The PDK used here is IHP SG13G2 with a modified .lib file: the timing, capacitance and power values were changed, while the .lef, .gds and wire RC files are unchanged. All results below are for the modified .lib, and differ from what the original PDK gives.

<file path="config.mk">
export PLATFORM = ihp-sg13g2
export DESIGN_NAME = conv3x3_mac
export DESIGN_NICKNAME = d
export VERILOG_FILES = /design/src/rtl/cnn_pkg.sv /design/src/rtl/conv_requant.sv /design/src/rtl/conv3x3_mac.sv
export SDC_FILE = /design/constraint.sdc
export NUM_CORES = 2
export LEC_CHECK = 0
export BUFFER_PORTS_ARGS = -buffer_cell sg13g2_buf_2
export CORE_MARGIN = 24
export CORE_UTILIZATION = 30
export DETAILED_ROUTE_END_ITERATION = 6
export LIB_FILES = /design/modified/sg13g2_stdcell_typ_1p20V_25C.lib
export PLACE_DENSITY_LB_ADDON = 0.3
export SLEW_MARGIN = 10
export SYNTH_ARGS = -nofsm -noshare
export SYNTH_HDL_FRONTEND = slang
export SYNTH_SLANG_ARGS = --single-unit
</file>
<file path="constraint.sdc">
create_clock -name clk -period 2.7 [get_ports clk]
set_input_delay 0.54 -clock clk [delete_from_list [all_inputs] [get_ports clk]]
set_output_delay 0.54 -clock clk [all_outputs]
set_load 0.1 [all_outputs]
</file>
<file path="src/rtl/cnn_pkg.sv">
// Shared definitions for the CNN datapath blocks: default widths, kernel geometry, load FSM states.
package cnn_pkg;

   localparam int unsigned CNN_DATA_W  = 8;
   localparam int unsigned CNN_WT_W    = 8;
   localparam int unsigned CNN_BIAS_W  = 16;
   localparam int unsigned CNN_ACC_W   = 24;
   localparam int unsigned CNN_SHIFT   = 7;

   localparam int unsigned KERNEL_TAPS = 9;
   localparam int unsigned LOAD_BEATS  = 10;

   typedef enum logic {
      IDLE = 1'b0,
      LOAD = 1'b1
   } load_state_e;

endpackage

</file>
<file path="src/rtl/conv_requant.sv">
// Requantisation stage: arithmetic right shift, activation and saturation to DATA_W, registered.
// Build option CONV_RELU_EN: defined -> ReLU clamp to [0, 2^DATA_W-1];
// undefined -> signed clamp to [-2^(DATA_W-1), 2^(DATA_W-1)-1], two's-complement output.
module conv_requant #(
   parameter int unsigned DATA_W = 8,
   parameter int unsigned ACC_W  = 24,
   parameter int unsigned SHIFT  = 7
) (
   input  logic                    clk,
   input  logic                    rst,
   input  logic                    in_valid,
   input  logic signed [ACC_W-1:0] in_acc,
   output logic                    out_valid,
   output logic [DATA_W-1:0]       out_data
);

`ifdef CONV_RELU_EN
   localparam logic signed [ACC_W-1:0] SAT_HI = ACC_W'((2 ** DATA_W) - 1);
   localparam logic signed [ACC_W-1:0] SAT_LO = '0;
`else
   localparam logic signed [ACC_W-1:0] SAT_HI = ACC_W'((2 ** (DATA_W - 1)) - 1);
   localparam logic signed [ACC_W-1:0] SAT_LO = ACC_W'(-(2 ** (DATA_W - 1)));
`endif

   logic                    out_valid_q, out_valid_d;
   logic [DATA_W-1:0]       out_data_q, out_data_d;
   logic signed [ACC_W-1:0] shifted_c;

   // Floor shift, then clamp; data holds its last value when no result arrives.
   always_comb begin
      shifted_c   = in_acc >>> SHIFT;
      out_valid_d = in_valid;
      out_data_d  = out_data_q;
      if (in_valid) begin
         if (shifted_c < SAT_LO) begin
            out_data_d = SAT_LO[DATA_W-1:0];
         end else if (shifted_c > SAT_HI) begin
            out_data_d = SAT_HI[DATA_W-1:0];
         end else begin
            out_data_d = shifted_c[DATA_W-1:0];
         end
      end
   end

   // Output register.
   always_ff @(posedge clk) begin
      if (rst) begin
         out_valid_q <= 1'b0;
         out_data_q  <= '0;
      end else begin
         out_valid_q <= out_valid_d;
         out_data_q  <= out_data_d;
      end
   end

   assign out_valid = out_valid_q;
   assign out_data  = out_data_q;

endmodule

</file>
<file path="src/rtl/conv3x3_mac.sv">
// 3x3 convolution MAC: signed kernel and bias loaded serially into a shadow bank and committed
// atomically; windows stream through a 4-stage pipeline (products, row sums, total+bias, requant).
// Activation is selected by the CONV_RELU_EN build macro inside conv_requant.
module conv3x3_mac
   import cnn_pkg::*;
#(
   parameter int unsigned DATA_W = CNN_DATA_W,
   parameter int unsigned WT_W   = CNN_WT_W,
   parameter int unsigned BIAS_W = CNN_BIAS_W,
   parameter int unsigned ACC_W  = CNN_ACC_W,
   parameter int unsigned SHIFT  = CNN_SHIFT
) (
   input  logic              clk,
   input  logic              rst,
   input  logic              win_valid,
   input  logic [DATA_W-1:0] w0,
   input  logic [DATA_W-1:0] w1,
   input  logic [DATA_W-1:0] w2,
   input  logic [DATA_W-1:0] w3,
   input  logic [DATA_W-1:0] w4,
   input  logic [DATA_W-1:0] w5,
   input  logic [DATA_W-1:0] w6,
   input  logic [DATA_W-1:0] w7,
   input  logic [DATA_W-1:0] w8,
   input  logic              wt_start,
   input  logic              wt_valid,
   input  logic [BIAS_W-1:0] wt_data,
   output logic              out_valid,
   output logic [DATA_W-1:0] out_data,
   output logic              weights_ok,
   output logic              wt_done,
   output logic              drop_err
);

   localparam int unsigned PROD_W = DATA_W + WT_W + 1;
   localparam int unsigned ROW_W  = PROD_W + 2;
   localparam int unsigned IDX_W  = $clog2(LOAD_BEATS);

   logic [KERNEL_TAPS-1:0][DATA_W-1:0] win_c;
   assign win_c = {w8, w7, w6, w5, w4, w3, w2, w1, w0};

   // Load FSM and kernel banks
   load_state_e                      state_q, state_d;
   logic [IDX_W-1:0]                 idx_q, idx_d;
   logic [KERNEL_TAPS-1:0][WT_W-1:0] shadow_q, shadow_d;
   logic [KERNEL_TAPS-1:0][WT_W-1:0] act_tap_q, act_tap_d;
   logic signed [BIAS_W-1:0]         act_bias_q, act_bias_d;
   logic                             weights_ok_q, weights_ok_d;
   logic                             wt_done_q, wt_done_d;
   logic                             drop_err_q, drop_err_d;

   // Pipeline registers
   logic                     s1_valid_q, s1_valid_d;
   logic signed [PROD_W-1:0] s1_prod_q [KERNEL_TAPS];
   logic signed [PROD_W-1:0] s1_prod_d [KERNEL_TAPS];
   logic signed [BIAS_W-1:0] s1_bias_q, s1_bias_d;
   logic                     s2_valid_q, s2_valid_d;
   logic signed [ROW_W-1:0]  s2_row_q [3];
   logic signed [ROW_W-1:0]  s2_row_d [3];
   logic signed [BIAS_W-1:0] s2_bias_q, s2_bias_d;
   logic                     s3_valid_q, s3_valid_d;
   logic signed [ACC_W-1:0]  s3_acc_q, s3_acc_d;

   // Kernel load sequencing; beat 9 carries the bias and commits the shadow taps in the same cycle.
   always_comb begin
      state_d      = state_q;
      idx_d        = idx_q;
      shadow_d     = shadow_q;
      act_tap_d    = act_tap_q;
      act_bias_d   = act_bias_q;
      weights_ok_d = weights_ok_q;
      wt_done_d    = 1'b0;
      case (state_q)
         IDLE: begin
            if (wt_start) begin
               state_d = LOAD;
               idx_d   = '0;
            end
         end
         LOAD: begin
            if (wt_start) begin
               idx_d = '0;
            end else if (wt_valid) begin
               if (idx_q == IDX_W'(LOAD_BEATS - 1)) begin
                  act_tap_d    = shadow_q;
                  act_bias_d   = wt_data;
                  weights_ok_d = 1'b1;
                  wt_done_d    = 1'b1;
                  state_d      = IDLE;
                  idx_d        = '0;
               end else begin
                  shadow_d[idx_q] = wt_data[WT_W-1:0];
                  idx_d           = idx_q + IDX_W'(1);
               end
            end
         end
         default: state_d = IDLE;
      endcase
   end

   // Datapath stages S1..S3; the bias rides along with its window so a commit never splits a result.
   always_comb begin
      s1_valid_d = win_valid & weights_ok_q;
      s1_bias_d  = act_bias_q;
      for (int unsigned i = 0; i < KERNEL_TAPS; i++) begin
         s1_prod_d[i] = PROD_W'($signed({1'b0, win_c[i]})) * PROD_W'($signed(act_tap_q[i]));
      end
      s2_valid_d = s1_valid_q;
      s2_bias_d  = s1_bias_q;
      for (int unsigned r = 0; r < 3; r++) begin
         s2_row_d[r] = ROW_W'(s1_prod_q[3*r]) + ROW_W'(s1_prod_q[3*r+1]) + ROW_W'(s1_prod_q[3*r+2]);
      end
      s3_valid_d = s2_valid_q;
      s3_acc_d   = ACC_W'(s2_row_q[0]) + ACC_W'(s2_row_q[1]) + ACC_W'(s2_row_q[2]) + ACC_W'(s2_bias_q);
      drop_err_d = drop_err_q | (win_valid & ~weights_ok_q);
   end

   // State and pipeline registers.
   always_ff @(posedge clk) begin
      if (rst) begin
         state_q      <= IDLE;
         idx_q        <= '0;
         shadow_q     <= '0;
         act_tap_q    <= '0;
         act_bias_q   <= '0;
         weights_ok_q <= 1'b0;
         wt_done_q    <= 1'b0;
         drop_err_q   <= 1'b0;
         s1_valid_q   <= 1'b0;
         s1_bias_q    <= '0;
         s2_valid_q   <= 1'b0;
         s2_bias_q    <= '0;
         s3_valid_q   <= 1'b0;
         s3_acc_q     <= '0;
         for (int unsigned i = 0; i < KERNEL_TAPS; i++) s1_prod_q[i] <= '0;
         for (int unsigned r = 0; r < 3; r++) s2_row_q[r] <= '0;
      end else begin
         state_q      <= state_d;
         idx_q        <= idx_d;
         shadow_q     <= shadow_d;
         act_tap_q    <= act_tap_d;
         act_bias_q   <= act_bias_d;
         weights_ok_q <= weights_ok_d;
         wt_done_q    <= wt_done_d;
         drop_err_q   <= drop_err_d;
         s1_valid_q   <= s1_valid_d;
         s1_bias_q    <= s1_bias_d;
         s2_valid_q   <= s2_valid_d;
         s2_bias_q    <= s2_bias_d;
         s3_valid_q   <= s3_valid_d;
         s3_acc_q     <= s3_acc_d;
         for (int unsigned i = 0; i < KERNEL_TAPS; i++) s1_prod_q[i] <= s1_prod_d[i];
         for (int unsigned r = 0; r < 3; r++) s2_row_q[r] <= s2_row_d[r];
      end
   end

   // S4: shift, activation, saturation.
   conv_requant #(
      .DATA_W (DATA_W),
      .ACC_W  (ACC_W),
      .SHIFT  (SHIFT)
   ) u_requant (
      .clk       (clk),
      .rst       (rst),
      .in_valid  (s3_valid_q),
      .in_acc    (s3_acc_q),
      .out_valid (out_valid),
      .out_data  (out_data)
   );

   assign weights_ok = weights_ok_q;
   assign wt_done    = wt_done_q;
   assign drop_err   = drop_err_q;

endmodule

</file>
<file path="ihp-sg13g2_excerpts/config.mk">
# Some lines of ihp-sg13g2/config.mk
# A value set with ?= is a default, which the design's own settings replace.
export DONT_USE_CELLS += \
sg13g2_lgcp_1 \
sg13g2_sighold \
sg13g2_slgcp_1 \
sg13g2_dfrbp_2
export IO_PLACER_V ?= Metal2
export IO_PLACER_H ?= Metal3
export MIN_ROUTING_LAYER    ?= Metal2
export MAX_ROUTING_LAYER    ?= Metal5
</file>
<file path="ihp-sg13g2_excerpts/tech.lef">
# Some lines of ihp-sg13g2/lef/sg13g2_tech.lef
LAYER Metal2
  TYPE ROUTING ;
  DIRECTION VERTICAL ;
  PITCH 0.48 ;
  WIDTH 0.20 ;
END Metal2
LAYER Metal3
  TYPE ROUTING ;
  DIRECTION HORIZONTAL ;
  PITCH 0.42 ;
  WIDTH 0.20 ;
END Metal3
LAYER Metal4
  TYPE ROUTING ;
  DIRECTION VERTICAL ;
  PITCH 0.48 ;
  WIDTH 0.20 ;
END Metal4
LAYER Metal5
  TYPE ROUTING ;
  DIRECTION HORIZONTAL ;
  PITCH 0.42 ;
  WIDTH 0.20 ;
END Metal5
# Some lines of ihp-sg13g2/lef/sg13g2_stdcell.lef
SITE CoreSite
  CLASS CORE ;
  SIZE 0.48 BY 3.78 ;
END CoreSite
</file>
<file path="ihp-sg13g2_excerpts/setRC.tcl">
# Some lines of ihp-sg13g2/setRC.tcl
# Resistance in kohm and capacitance in pF, per um of wire. Final timing uses extracted values instead.
set_layer_rc -layer Metal2 -resistance 2.53519E-03 -capacitance 1.69121E-04
set_layer_rc -layer Metal3 -resistance 1.54329E-03 -capacitance 1.82832E-04
set_layer_rc -layer Metal4 -resistance 6.31424E-04 -capacitance 1.66454E-04
set_layer_rc -layer Metal5 -resistance 6.84051E-04 -capacitance 8.57431E-05
set_wire_rc -signal -resistance 2.07259E-03 -capacitance 1.73072E-04
set_wire_rc -clock -resistance 2.48603E-03 -capacitance 1.44812E-04
</file>
<file path="ihp-sg13g2_excerpts/modified/cells.lib">
/* Modified .lib (not the original IHP SG13G2 values) */
/* An excerpt, not the whole library; the values are the modified ones that the flow read. Cells:
   for some kinds of gate, the type with the most instances after synthesis. Some cells of the worst
   setup path after layout are included. Delay tables are given for some arcs of that path, cut to
   the rows and columns near its slews and loads. Where several tables fit an arc's edges, the
   slowest sets its delay; tables that set no delay on this path are left out. Further tables are
   examples, with their first few index points only. Everything else is left out. */
/* /design/modified/sg13g2_stdcell_typ_1p20V_25C.lib (modified) */
library (sg13g2_stdcell_typ_1p20V_25C) {
  delay_model : table_lookup;
  capacitive_load_unit (1,pf);
  leakage_power_unit : "1pW";
  time_unit : "1ns";
  voltage_unit : "1V";
  input_threshold_pct_fall : 50;
  input_threshold_pct_rise : 50;
  nom_voltage : 1.2;
  output_threshold_pct_fall : 50;
  output_threshold_pct_rise : 50;
  slew_lower_threshold_pct_fall : 20;
  slew_lower_threshold_pct_rise : 20;
  slew_upper_threshold_pct_fall : 80;
  slew_upper_threshold_pct_rise : 80;
  power_lut_template (POWER_7x7ds1) {
    variable_1 : input_transition_time;
    variable_2 : total_output_net_capacitance;
  }
  lu_table_template (TIMING_DELAY_7x7ds1) {
    variable_1 : input_net_transition;
    variable_2 : total_output_net_capacitance;
  }
  power_lut_template (passive_POWER_7x1ds1) {
    variable_1 : input_transition_time;
  }
  cell (sg13g2_a21oi_1) {
    area : 9.072;
    cell_leakage_power : 88.1473;
    pin (Y) {
      direction : "output";
      function : "!((A1*A2)+B1)";
      max_capacitance : 0.3;
    }
    pin (A1) {
      direction : "input";
      capacitance : 0.00241114;
    }
    pin (A2) {
      direction : "input";
      capacitance : 0.00243959;
    }
    pin (B1) {
      direction : "input";
      capacitance : 0.00230263;
    }
  }
  cell (sg13g2_a221oi_1) {
    area : 14.5152;
    pin (Y) {
      direction : "output";
      function : "!((A1*A2)+(B1*B2)+C1)";
      max_capacitance : 0.3;
      timing () {
        related_pin : "A2";
        timing_sense : negative_unate;
        timing_type : combinational;
        when : "(A1 * B1 * !B2 * !C1)";
        cell_rise (TIMING_DELAY_7x7ds1) {
          index_1 ("0.0186, 0.0966");
          index_2 ("0.001, 0.0234");
          values ( \
            "0.109131, 0.292817", \
            "0.136977, 0.321819" \
          );
        }
      }
    }
    pin (A1) {
      direction : "input";
      capacitance : 0.00237324;
    }
    pin (A2) {
      direction : "input";
      capacitance : 0.00240198;
    }
    pin (B1) {
      direction : "input";
      capacitance : 0.00233962;
    }
    pin (B2) {
      direction : "input";
      capacitance : 0.00241647;
    }
    pin (C1) {
      direction : "input";
      capacitance : 0.00228472;
    }
  }
  cell (sg13g2_and2_1) {
    area : 9.072;
    cell_leakage_power : 220.176;
    pin (X) {
      direction : "output";
      function : "(A*B)";
      max_capacitance : 0.3;
      timing () {
        related_pin : "A";
        timing_sense : positive_unate;
        timing_type : combinational;
        cell_rise (TIMING_DELAY_7x7ds1) {
          index_1 ("0.0186, 0.0966, 0.174");
          index_2 ("0.001, 0.0234");
          values ( \
            "0.052375, 0.106715", \
            "0.0778049, 0.132914", \
            "0.0944927, 0.150254" \
          );
        }
      }
    }
    pin (A) {
      direction : "input";
      capacitance : 0.00188149;
    }
    pin (B) {
      direction : "input";
      capacitance : 0.00187673;
    }
  }
  cell (sg13g2_buf_1) {
    area : 7.2576;
    cell_leakage_power : 174.301;
    pin (X) {
      direction : "output";
      function : "A";
      max_capacitance : 0.3;
      timing () {
        related_pin : "A";
        timing_sense : positive_unate;
        timing_type : combinational;
        cell_fall (TIMING_DELAY_7x7ds1) {
          index_1 ("0.0186, 0.0966, 0.174, 0.3294");
          index_2 ("0.001, 0.0234");
          values ( \
            "0.0442666, 0.0906284", \
            "0.0718043, 0.119394", \
            "0.0885536, 0.13731", \
            "0.111489, 0.163455" \
          );
        }
      }
    }
    pin (A) {
      direction : "input";
      capacitance : 0.00194652;
    }
  }
  cell (sg13g2_dfrbpq_1) {
    area : 48.9888;
    cell_leakage_power : 811.72;
    pin (Q) {
      direction : "output";
      function : "IQ";
      max_capacitance : 0.3;
      timing () {
        related_pin : "CLK";
        timing_sense : non_unate;
        timing_type : rising_edge;
        cell_rise (TIMING_DELAY_7x7ds1) {
          index_1 ("0.0186, 0.0966, 0.174");
          index_2 ("0.0234, 0.039, 0.0648");
          values ( \
            "0.265867, 0.317846, 0.40409", \
            "0.311642, 0.363761, 0.449575", \
            "0.3423, 0.394405, 0.480206" \
          );
        }
      }
    }
    pin (CLK) {
      direction : "input";
      capacitance : 0.00207726;
      internal_power () {
        rise_power (passive_POWER_7x1ds1) {
          index_1 ("0.0186, 0.0966, 0.174");
          values ( \
            "0.00729089, 0.00703593, 0.00705335" \
          );
        }
      }
    }
    pin (D) {
      direction : "input";
      capacitance : 0.00106471;
    }
    pin (RESET_B) {
      direction : "input";
      capacitance : 0.00381499;
    }
    ff (IQ,IQN) {
      clear : "RESET_B'";
      clocked_on : "CLK";
      next_state : "D";
    }
  }
  cell (sg13g2_inv_1) {
    area : 5.4432;
    cell_leakage_power : 48.5125;
    pin (Y) {
      direction : "output";
      function : "!(A)";
      max_capacitance : 0.3;
      timing () {
        related_pin : "A";
        timing_sense : negative_unate;
        timing_type : combinational;
        cell_rise (TIMING_DELAY_7x7ds1) {
          index_1 ("0.0186, 0.0966, 0.174");
          index_2 ("0.001, 0.0234, 0.039");
          values ( \
            "0.0215929, 0.0891417, 0.134544", \
            "0.0418251, 0.133748, 0.180959", \
            "0.0519323, 0.169082, 0.221799" \
          );
        }
      }
    }
    pin (A) {
      direction : "input";
      capacitance : 0.00212191;
    }
  }
  cell (sg13g2_mux2_1) {
    area : 18.144;
    cell_leakage_power : 364.582;
    pin (X) {
      direction : "output";
      function : "(!S*A0)+(S*A1)";
      max_capacitance : 0.3;
      timing () {
        related_pin : "A0";
        timing_sense : positive_unate;
        timing_type : combinational;
        cell_rise (TIMING_DELAY_7x7ds1) {
          index_1 ("0.0186, 0.0966, 0.174");
          index_2 ("0.001, 0.0234, 0.039");
          values ( \
            "0.0723191, 0.136964, 0.177597", \
            "0.104828, 0.169777, 0.210499", \
            "0.12695, 0.192716, 0.233569" \
          );
        }
      }
    }
    pin (A0) {
      direction : "input";
      capacitance : 0.00261372;
    }
    pin (A1) {
      direction : "input";
      capacitance : 0.00271153;
    }
    pin (S) {
      direction : "input";
      capacitance : 0.00474729;
    }
  }
  cell (sg13g2_nand2_1) {
    area : 7.2576;
    cell_leakage_power : 108.869;
    pin (Y) {
      direction : "output";
      function : "!(A*B)";
      max_capacitance : 0.3;
      timing () {
        related_pin : "B";
        timing_sense : negative_unate;
        timing_type : combinational;
        cell_fall (TIMING_DELAY_7x7ds1) {
          index_1 ("0.0966, 0.174, 0.3294");
          index_2 ("0.001, 0.0234");
          values ( \
            "0.0405922, 0.112241", \
            "0.0503004, 0.133524", \
            "0.0627865, 0.168358" \
          );
        }
      }
      internal_power () {
        related_pin : "B";
        rise_power (POWER_7x7ds1) {
          index_1 ("0.0186, 0.0966, 0.174");
          index_2 ("0.001, 0.0234, 0.039");
          values ( \
            "0.00195651, 0.00210449, 0.00207974", \
            "0.0018035, 0.00196796, 0.00197317", \
            "0.00192019, 0.0019061, 0.00194332" \
          );
        }
      }
    }
    pin (A) {
      direction : "input";
      capacitance : 0.00251076;
    }
    pin (B) {
      direction : "input";
      capacitance : 0.00259096;
    }
  }
  cell (sg13g2_nor2_1) {
    area : 7.2576;
    cell_leakage_power : 75.4604;
    pin (Y) {
      direction : "output";
      function : "!(A+B)";
      max_capacitance : 0.3;
      timing () {
        related_pin : "B";
        timing_sense : negative_unate;
        timing_type : combinational;
        cell_rise (TIMING_DELAY_7x7ds1) {
          index_1 ("0.0186, 0.0966");
          index_2 ("0.0234, 0.039");
          values ( \
            "0.194745, 0.299253", \
            "0.235698, 0.340322" \
          );
        }
      }
    }
    pin (A) {
      direction : "input";
      capacitance : 0.00310149;
    }
    pin (B) {
      direction : "input";
      capacitance : 0.00297744;
    }
  }
  cell (sg13g2_o21ai_1) {
    area : 9.072;
    cell_leakage_power : 167.165;
    pin (Y) {
      direction : "output";
      function : "!((A1+A2)*B1)";
      max_capacitance : 0.3;
      timing () {
        related_pin : "B1";
        timing_sense : negative_unate;
        timing_type : combinational;
        when : "(!A1 * A2)";
        cell_fall (TIMING_DELAY_7x7ds1) {
          index_1 ("0.0966, 0.174, 0.3294");
          index_2 ("0.001, 0.0234");
          values ( \
            "0.0523451, 0.168203", \
            "0.0636036, 0.202631", \
            "0.0780081, 0.25572" \
          );
        }
      }
    }
    pin (A1) {
      direction : "input";
      capacitance : 0.00337155;
    }
    pin (A2) {
      direction : "input";
      capacitance : 0.0033406;
    }
    pin (B1) {
      direction : "input";
      capacitance : 0.00320963;
    }
  }
  cell (sg13g2_or2_1) {
    area : 9.072;
    cell_leakage_power : 168.896;
    pin (X) {
      direction : "output";
      function : "(A+B)";
      max_capacitance : 0.3;
      timing () {
        related_pin : "A";
        timing_sense : positive_unate;
        timing_type : combinational;
        cell_rise (TIMING_DELAY_7x7ds1) {
          index_1 ("0.0186, 0.0966, 0.174");
          index_2 ("0.001, 0.0234");
          values ( \
            "0.038893, 0.0844153", \
            "0.064536, 0.110419", \
            "0.0810729, 0.127556" \
          );
        }
      }
    }
    pin (A) {
      direction : "input";
      capacitance : 0.00239469;
    }
    pin (B) {
      direction : "input";
      capacitance : 0.00222821;
    }
  }
  cell (sg13g2_tiehi) {
    area : 7.2576;
    cell_leakage_power : 43.5496;
    pin (L_HI) {
      direction : "output";
      function : "1";
    }
  }
  cell (sg13g2_xnor2_1) {
    area : 14.5152;
    cell_leakage_power : 171.395;
    pin (Y) {
      direction : "output";
      function : "!(A^B)";
      max_capacitance : 0.3;
      internal_power () {
        related_pin : "B";
        rise_power (POWER_7x7ds1) {
          index_1 ("0.0186, 0.0966, 0.174");
          index_2 ("0.001, 0.0234");
          values ( \
            "0.00572736, 0.00570355", \
            "0.00548458, 0.00559809", \
            "0.0054886, 0.00560812" \
          );
        }
      }
    }
    pin (A) {
      direction : "input";
      capacitance : 0.00416012;
    }
    pin (B) {
      direction : "input";
      capacitance : 0.00376535;
    }
  }
  cell (sg13g2_xor2_1) {
    area : 14.5152;
    pin (X) {
      direction : "output";
      function : "(A^B)";
      max_capacitance : 0.3;
      timing () {
        related_pin : "B";
        timing_sense : positive_unate;
        timing_type : combinational;
        when : "!A";
        cell_fall (TIMING_DELAY_7x7ds1) {
          index_1 ("0.0186, 0.0966");
          index_2 ("0.001, 0.0234, 0.039");
          values ( \
            "0.0736777, 0.129107, 0.161131", \
            "0.102082, 0.158826, 0.191124" \
          );
        }
      }
    }
    pin (A) {
      direction : "input";
      capacitance : 0.0042515;
    }
    pin (B) {
      direction : "input";
      capacitance : 0.00380035;
    }
  }
}
</file>
# results with the modified .lib
* Yosys cells after proc, flatten, opt, wreduce, memory -nomap -nowiden
Memory sizes are Yosys's and may differ from the RTL's. Index checks and enable logic that the tools add are counted. Widths: inputs -> output; s select.
Cells by class: $add $sub $neg 10, multiply operators 9, magnitude comparators 4, equality and inequality tests 3, multiplexer cells 31, bitwise gates (word level) 20, reductions and logical operators 5
Operators by type and width (number):
- $mul 9x8->17 | 9
- $mux 17 | 9
- $bwmux 72 | 1
- $add 18x17->19 | 3
- $mux 19 | 3
- $add 17x17->18 | 3
- $demux 8 s4 | 1
- $mux 8 | 3
- $add 21x16->22 | 1
- $add 20x19->21 | 1
- $add 19x19->20 | 1
- $mux 4 | 4
- $gt 15x8->1 const B | 1
- $lt 15x8->1 const B | 1
- $or 1x1->1 | 13
- $mux 1 | 8
- $pmux 4 s2 | 1
- $reduce_and 4->1 | 2
- $lt 4x5->1 const B | 1
- $not 1->1 | 5
- $add 4x1->4 const B | 1
- $eq 4x4->1 const B | 1
- $ge 4x1->1 const B | 1
- $reduce_or 4->1 | 1
- 6 further kinds | 7
Word-level totals: flip-flop bits (word level) 234, memory bits (writable) 210, input bits 93, output and inout bits 12, word-level logic and storage cells 116, memories kept 2
Memories:
- s1_prod_q | depth 9, width 17, read ports 9, clocked after Yosys merged registers in 0, write ports 9, RTL line conv3x3_mac.sv:54 | logic signed [PROD_W-1:0] s1_prod_q [KERNEL_TAPS];
- s2_row_q | depth 3, width 19, read ports 3, clocked after Yosys merged registers in 0, write ports 3, RTL line conv3x3_mac.sv:58 | logic signed [ROW_W-1:0] s2_row_q [3];

* Depth between registers and ports, before layout
depth after elaboration 5, gate-level depth with buffers 28, mapped depth without buffers 18

* Hierarchy
From an unflattened synthesis, not the netlist that was laid out.
Second synthesis, totals: cell total of the unflattened synthesis 7088, area, all modules 84960.0 um^2
By module, submodules not included:
- conv3x3_mac | instances 1, cells an instance 7040, area each 84150.7 um^2, sequential area each 20820.2 um^2
- conv_requant | instances 1, cells an instance 48, area each 809.2 um^2, sequential area each 440.9 um^2

* Least setup slack after synthesis
Ideal clock, no wire load.
kind in2reg, from input w7[1], to memory s1_prod_q[0][133] (netlist bit), setup time 149 ps, data arrival time 2546 ps, data required time 2551 ps, slack 5 ps, cell stages on the path 23, path buffers 5, path through buf_4 -> nand2_1 -> buf_8 -> mux2_1 -> nor2_1 -> nor4_1 -> xnor2_1 -> xnor2_1 -> a21o_1 -> buf_1 -> nand4_1 -> a21o_1 -> a221oi_1 -> a21oi_1 -> buf_4 -> o21ai_1 -> a22oi_1 -> buf_2 -> o21ai_1 -> nand3_1 -> a221oi_1 -> xnor2_1 -> nor2_1
RTL lines:
- start, declared | RTL line conv3x3_mac.sv:23 | input logic [DATA_W-1:0] w7,
- end, declared | RTL line conv3x3_mac.sv:54

* The excerpt's cells in the synthesized netlist
Cells by type:
- nand2_1 | number 1175, area 8527.7 um^2
- xnor2_1 | number 810, area 11757.3 um^2
- o21ai_1 | number 646, area 5860.5 um^2
- buf_1 | number 619, area 4492.5 um^2
- nor2_1 | number 605, area 4390.8 um^2
- a21oi_1 | number 500, area 4536.0 um^2
- dfrbpq_1 | number 427, area 20918.2 um^2
- xor2_1 | number 249, area 3614.3 um^2
- inv_1 | number 227, area 1235.6 um^2
- and2_1 | number 220, area 1995.8 um^2
- or2_1 | number 138, area 1251.9 um^2
- a221oi_1 | number 87, area 1262.8 um^2
- mux2_1 | number 33, area 598.8 um^2
- tiehi | number 1, area 7.3 um^2
- types not in the excerpt (23) | number 1367, area 14435.1 um^2
- total | number 7104, area 84884.7 um^2

* Slew, load and delay along the final worst setup path
With extracted wires. A load is pins plus wire; the timer also models wire resistance, so a delay can differ from the table's value at that load.
Start of the path: kind reg2reg, clock arrival at the launching flip-flop 0.2406 ns
Arc by arc:
- dfrbpq_1 | pins CLK -> Q, transitions rise -> rise, input wire delay 0.0000 ns, input slew 0.0186 ns, fanout 4, load capacitance 0.0308 pF, arc delay 0.2902 ns, arrival at the output 0.5308 ns
- buf_1 | pins A -> X, transitions rise -> rise, input wire delay 0.0007 ns, input slew 0.1567 ns, fanout 3, load capacitance 0.0102 pF, arc delay 0.1063 ns, arrival at the output 0.6378 ns
- buf_1 | pins A -> X, transitions rise -> rise, input wire delay 0.0001 ns, input slew 0.0449 ns, fanout 8, load capacitance 0.0389 pF, arc delay 0.1423 ns, arrival at the output 0.7802 ns
- nor2_1 | pins A -> Y, transitions rise -> fall, input wire delay 0.0004 ns, input slew 0.1374 ns, fanout 1, load capacitance 0.0030 pF, arc delay 0.0774 ns, arrival at the output 0.8580 ns
- a221oi_1 | pins A2 -> Y, transitions fall -> rise, input wire delay 0.0000 ns, input slew 0.0488 ns, fanout 1, load capacitance 0.0067 pF, arc delay 0.1667 ns, arrival at the output 1.0247 ns
- o21ai_1 | pins B1 -> Y, transitions rise -> fall, input wire delay 0.0001 ns, input slew 0.1376 ns, fanout 3, load capacitance 0.0128 pF, arc delay 0.1259 ns, arrival at the output 1.1507 ns
- buf_1 | pins A -> X, transitions fall -> fall, input wire delay 0.0002 ns, input slew 0.1043 ns, fanout 1, load capacitance 0.0026 pF, arc delay 0.0768 ns, arrival at the output 1.2277 ns
- buf_1 | pins A -> X, transitions fall -> fall, input wire delay 0.0000 ns, input slew 0.0181 ns, fanout 1, load capacitance 0.0026 pF, arc delay 0.0475 ns, arrival at the output 1.2752 ns
- buf_1 | pins A -> X, transitions fall -> fall, input wire delay 0.0000 ns, input slew 0.0157 ns, fanout 1, load capacitance 0.0034 pF, arc delay 0.0482 ns, arrival at the output 1.3234 ns
- buf_1 | pins A -> X, transitions fall -> fall, input wire delay 0.0000 ns, input slew 0.0174 ns, fanout 1, load capacitance 0.0059 pF, arc delay 0.0540 ns, arrival at the output 1.3775 ns
- buf_1 | pins A -> X, transitions fall -> fall, input wire delay 0.0001 ns, input slew 0.0232 ns, fanout 1, load capacitance 0.0088 pF, arc delay 0.0621 ns, arrival at the output 1.4396 ns
- buf_1 | pins A -> X, transitions fall -> fall, input wire delay 0.0002 ns, input slew 0.0304 ns, fanout 1, load capacitance 0.0083 pF, arc delay 0.0635 ns, arrival at the output 1.5032 ns
- [... 5 more ...]
- buf_1 | pins A -> X, transitions fall -> fall, input wire delay 0.0000 ns, input slew 0.0192 ns, fanout 1, load capacitance 0.0032 pF, arc delay 0.0490 ns, arrival at the output 1.8142 ns
- buf_1 | pins A -> X, transitions fall -> fall, input wire delay 0.0000 ns, input slew 0.0169 ns, fanout 1, load capacitance 0.0040 pF, arc delay 0.0498 ns, arrival at the output 1.8640 ns
- buf_1 | pins A -> X, transitions fall -> fall, input wire delay 0.0000 ns, input slew 0.0187 ns, fanout 1, load capacitance 0.0088 pF, arc delay 0.0604 ns, arrival at the output 1.9245 ns
- buf_1 | pins A -> X, transitions fall -> fall, input wire delay 0.0001 ns, input slew 0.0303 ns, fanout 1, load capacitance 0.0032 pF, arc delay 0.0529 ns, arrival at the output 1.9775 ns
- buf_1 | pins A -> X, transitions fall -> fall, input wire delay 0.0000 ns, input slew 0.0172 ns, fanout 1, load capacitance 0.0064 pF, arc delay 0.0549 ns, arrival at the output 2.0324 ns
- buf_1 | pins A -> X, transitions fall -> fall, input wire delay 0.0001 ns, input slew 0.0243 ns, fanout 2, load capacitance 0.0078 pF, arc delay 0.0605 ns, arrival at the output 2.0930 ns
- a21oi_1 | pins B1 -> Y, transitions fall -> rise, input wire delay 0.0000 ns, input slew 0.0280 ns, fanout 2, load capacitance 0.0101 pF, arc delay 0.0942 ns, arrival at the output 2.1872 ns
- o21ai_1 | pins A2 -> Y, transitions rise -> fall, input wire delay 0.0001 ns, input slew 0.0987 ns, fanout 1, load capacitance 0.0074 pF, arc delay 0.0954 ns, arrival at the output 2.2827 ns
- o21ai_1 | pins A2 -> Y, transitions fall -> rise, input wire delay 0.0001 ns, input slew 0.0814 ns, fanout 1, load capacitance 0.0055 pF, arc delay 0.1174 ns, arrival at the output 2.4002 ns
- nand2_1 | pins B -> Y, transitions rise -> fall, input wire delay 0.0001 ns, input slew 0.0977 ns, fanout 1, load capacitance 0.0050 pF, arc delay 0.0534 ns, arrival at the output 2.4537 ns
- xor2_1 | pins B -> X, transitions fall -> fall, input wire delay 0.0000 ns, input slew 0.0319 ns, fanout 1, load capacitance 0.0042 pF, arc delay 0.0865 ns, arrival at the output 2.5402 ns
- nor2_1 | pins B -> Y, transitions fall -> rise, input wire delay 0.0000 ns, input slew 0.0643 ns, fanout 1, load capacitance 0.0282 pF, arc delay 0.2507 ns, arrival at the output 2.7910 ns
End of the path: data arrival time 2.7922 ns, data required time 2.6966 ns, slack -0.0955 ns

# results with the modified .lib
==> impl_metrics.tcl <==
set metrics [dict create \
    slew_violations 0 \
    multiInputGateArea_um2 55950 \
    routed-via-count 45964 \
    cts_buffers 63 \
    netlist_instances 7104 \
    path_buf_inv 19 \
    synth.distinct_cells 37 \
    layout_common_cells "1173 x nand2_1, 1099 x buf_1, 810 x xnor2_1" \
    grt_pass1_vias 44736 \
    gp_congestion 0.4664 \
    endpoint_kind "register" \
    cts_tree "built" \
    synth-xor-area-share_pct 18.11 \
    dp_cells 7911 \
    hold_slack_ns 0.2797 \
    grt_max_degree 9 \
    io_buffers 104 \
    synth-compound-area-share_pct 18.50 \
    regArea_um2 21000 \
    viasPerCell 5.676 \
    layout_commonest_cell "nand2_1" \
    crit_top_cell "buf_1" \
    max_stage_delay_ns 0.29 \
    clk_pin_slew_ns 0.02 \
    die_h_um 580.0 \
    die_area_um2 336300 \
    worst_slew_pin_slew_ns 0.3832 \
    die_w_um 580.0 \
    yosysTopAreaCell "dfrbpq_1" \
    antenna_found_initial 11 \
    fmax_ghz 0.3577 \
    clock_skew_ns 0.01033 \
    track_usage_pct 6.809 \
    fillerInstances 18997 \
    gr-usage-metal4_pct 0.06587 \
    p_leak_nw 9596 \
    dp_hpwl_mm 151.7 \
    layout.cells.non_filler 8098 \
    core_um2 281500 \
    synth_simple_gate_area_share_pct 28.30 \
    synth_top_area_share_pct 24.64 \
    drt_iter0_markers 2228 \
    final_nets 8183 \
    status "finished, violations left" \
    grt_busiest_layer "Metal2" \
    grt_first_pass_wirelength_mm 284.2 \
    start_kind "register" \
    initial_utilization_pct 30.16 \
    setup_slack_ns -0.09554 \
    ios 105 \
    grt_setup_unrepaired "true" \
    cp_slowest_cell "dfrbpq_1" \
    route.metal4.wl_mm 5.537 \
    synth.area.mux_share_pct 0.7054 \
    failed_checks "negative setup slack" \
    ant_nets 0 \
    drt-total-wl_mm 182.8 \
    maxCapViolCount 0 \
    finalHoldViolations 0 \
    yosysWarnings 3 \
    path_max_fanout 8 \
    rows 140 \
    clk_latency_ns 0.24 \
    synth-seq-cells 427 \
    avgSynthCellArea_um2 11.95 \
    ctsLongestPathBuffers 3 \
    metal2_length_mm 97.88 \
    drive_gt1_share_pct 5.413 \
    hold_buffers 0 \
    synthFlopType "dfrbpq_1" \
    relSlewSlack_pct 84.72 \
    routedWlPerCell_um 22.57 \
    crit_family "buffers and inverters" \
    synth_area_leaders "dfrbpq_1 25%, xnor2_1 14%, nand2_1 10%" \
    num_tap_cells 0 \
    dpl_cell_area_um2 90340 \
    ys_seq_area_share_pct 24.64 \
    metal3_usage_pct 10.98 \
    synth_comb_area_leader "simple AND/OR/NAND/NOR gates" \
    setup_viol 4 \
    cts_num_sinks 427 \
    power_density_nw_per_um2 113.8 \
    period_needed_ns 2.796 \
    setup_tns_ns -0.1954 \
    synthesis.area_um2 84890 \
    drt-pass1-iter-count 5 \
    syn2layout_area_growth_pct 11.43 \
    arrival_ns 2.79 \
    path_class "register to register" \
    htree_levels 3 \
    drv_fanout 0 \
    crit_required_ns 2.70 \
    place_ws_ns -0.1161 \
    overflow 0 \
    design_area_um2 94590 \
    min_period_over_period_pct 103.5 \
    dr_wl_metal3_mm 79.34 \
    min_path_type "register to register" \
    peakVddDrop_uv 13580 \
    grt_util_metal2_pct 16.71 \
    route.detailed.drc 0 \
    cts_root_buffer "buf_16" \
]
## metrics by stage
stage | utilization [%] | total power [mW]
after detailed placement | 32.10 | 6.195
after CTS | 33.24 | 10.85
after global placement | 32.10 | 6.187
final | 33.61 | 10.76
after global routing | 33.61 | 11.15
after floorplan | - | 6.016
## power by group
group          total, mW  switching, mW  internal [mW]
registers           5.67        0.00208           5.67
clock network       4.60           1.69           2.89
logic              0.494          0.355          0.138
total               10.8           2.05           8.70
## synthesized netlist by cell type (all sizes together), types with 37 or more instances
cell type	instances
nand3b	37
xor2	249
nand2	1175
dfrbpq	427
xnor2	810
or2	138
nor2b	118
a221oi	87
nor3	95
and3	45
a21o	138
nand2b	224
a21oi	510
nor2	611
and2	220
nand3	115
a22oi	198
o21ai	646
inv	227
buf	858
nand4	83
## tightest hold or removal path: stages (launching register included)
cell	delay, ns
dfrbpq_1	0.19
nand2_1	0.03
inv_1	0.02
## timing repair
action / 4_1_cts / 5_1_grt
resized for setup: 10 / 108
gates cloned: 0 / 0
endpoints found under the setup margin: 10 / 44
pin swaps: 6 / 116
setup buffers: 27 / 102
## kinds of logic (layout without fill, tap and decap cells)
| kind of cell | Yosys count | in the layout |
|---|---|---|
| and+or+nand+nor | 2920 | 2920 |
| DFF | 427 | 427 |
| other | 1 | 433 |
| buffers and inverters | 1085 | 1647 |
| AOI/OAI and AO/OA | 1579 | 1579 |
| xor gates and xnor gates | 1059 | 1059 |
| muxes | 33 | 33 |
## sequential cells by signal (all words and copies together) (netlist names), 4 cells and up
| register | count |
|---|---|
| s2_row_q | 57 |
| u_requant.out_data | 8 |
| act_tap_q | 72 |
| idx_q | 4 |
| act_bias_q | 16 |
| s3_acc_q | 14 |
| s1_prod_q | 144 |
| shadow_q | 72 |
| s1_bias_q | 16 |
| s2_bias_q | 16 |
## per-layer routing
| layer | part of all wire [%] | vias up |
|---|---|---|
| Metal1 | - | 24918 |
| Metal5 | 0.020 | - |
| Metal2 | 54 | 20155 |
| Metal4 | 3.0 | 8 |
| Metal3 | 43 | 883 |
## worst paths after layout
kind / depth (start not counted) / end / slack [ns] / startpoint
min: 2 / s1_bias_q[7] / 0.28 / act_bias_q[7]
min reg2reg: 2 / s1_bias_q[7] / 0.28 / act_bias_q[7]
max reg2reg: 28 / s2_row_q[0][44] / -0.1 / s1_prod_q[0][105]
max: 28 / s2_row_q[0][44] / -0.1 / s1_prod_q[0][105]
## layout make-up
cell class	instances	share of cell area, %
clock inverter	1	0.007672
clock buffer	66	3.142
timing repair buffer	1353	10.88
multi-input combinational	5591	59.15
inverter	227	1.306
tie	427	3.276
sequential	427	22.20
antenna	6	0.03453
Note: power is estimated with default switching activity, not from simulation.
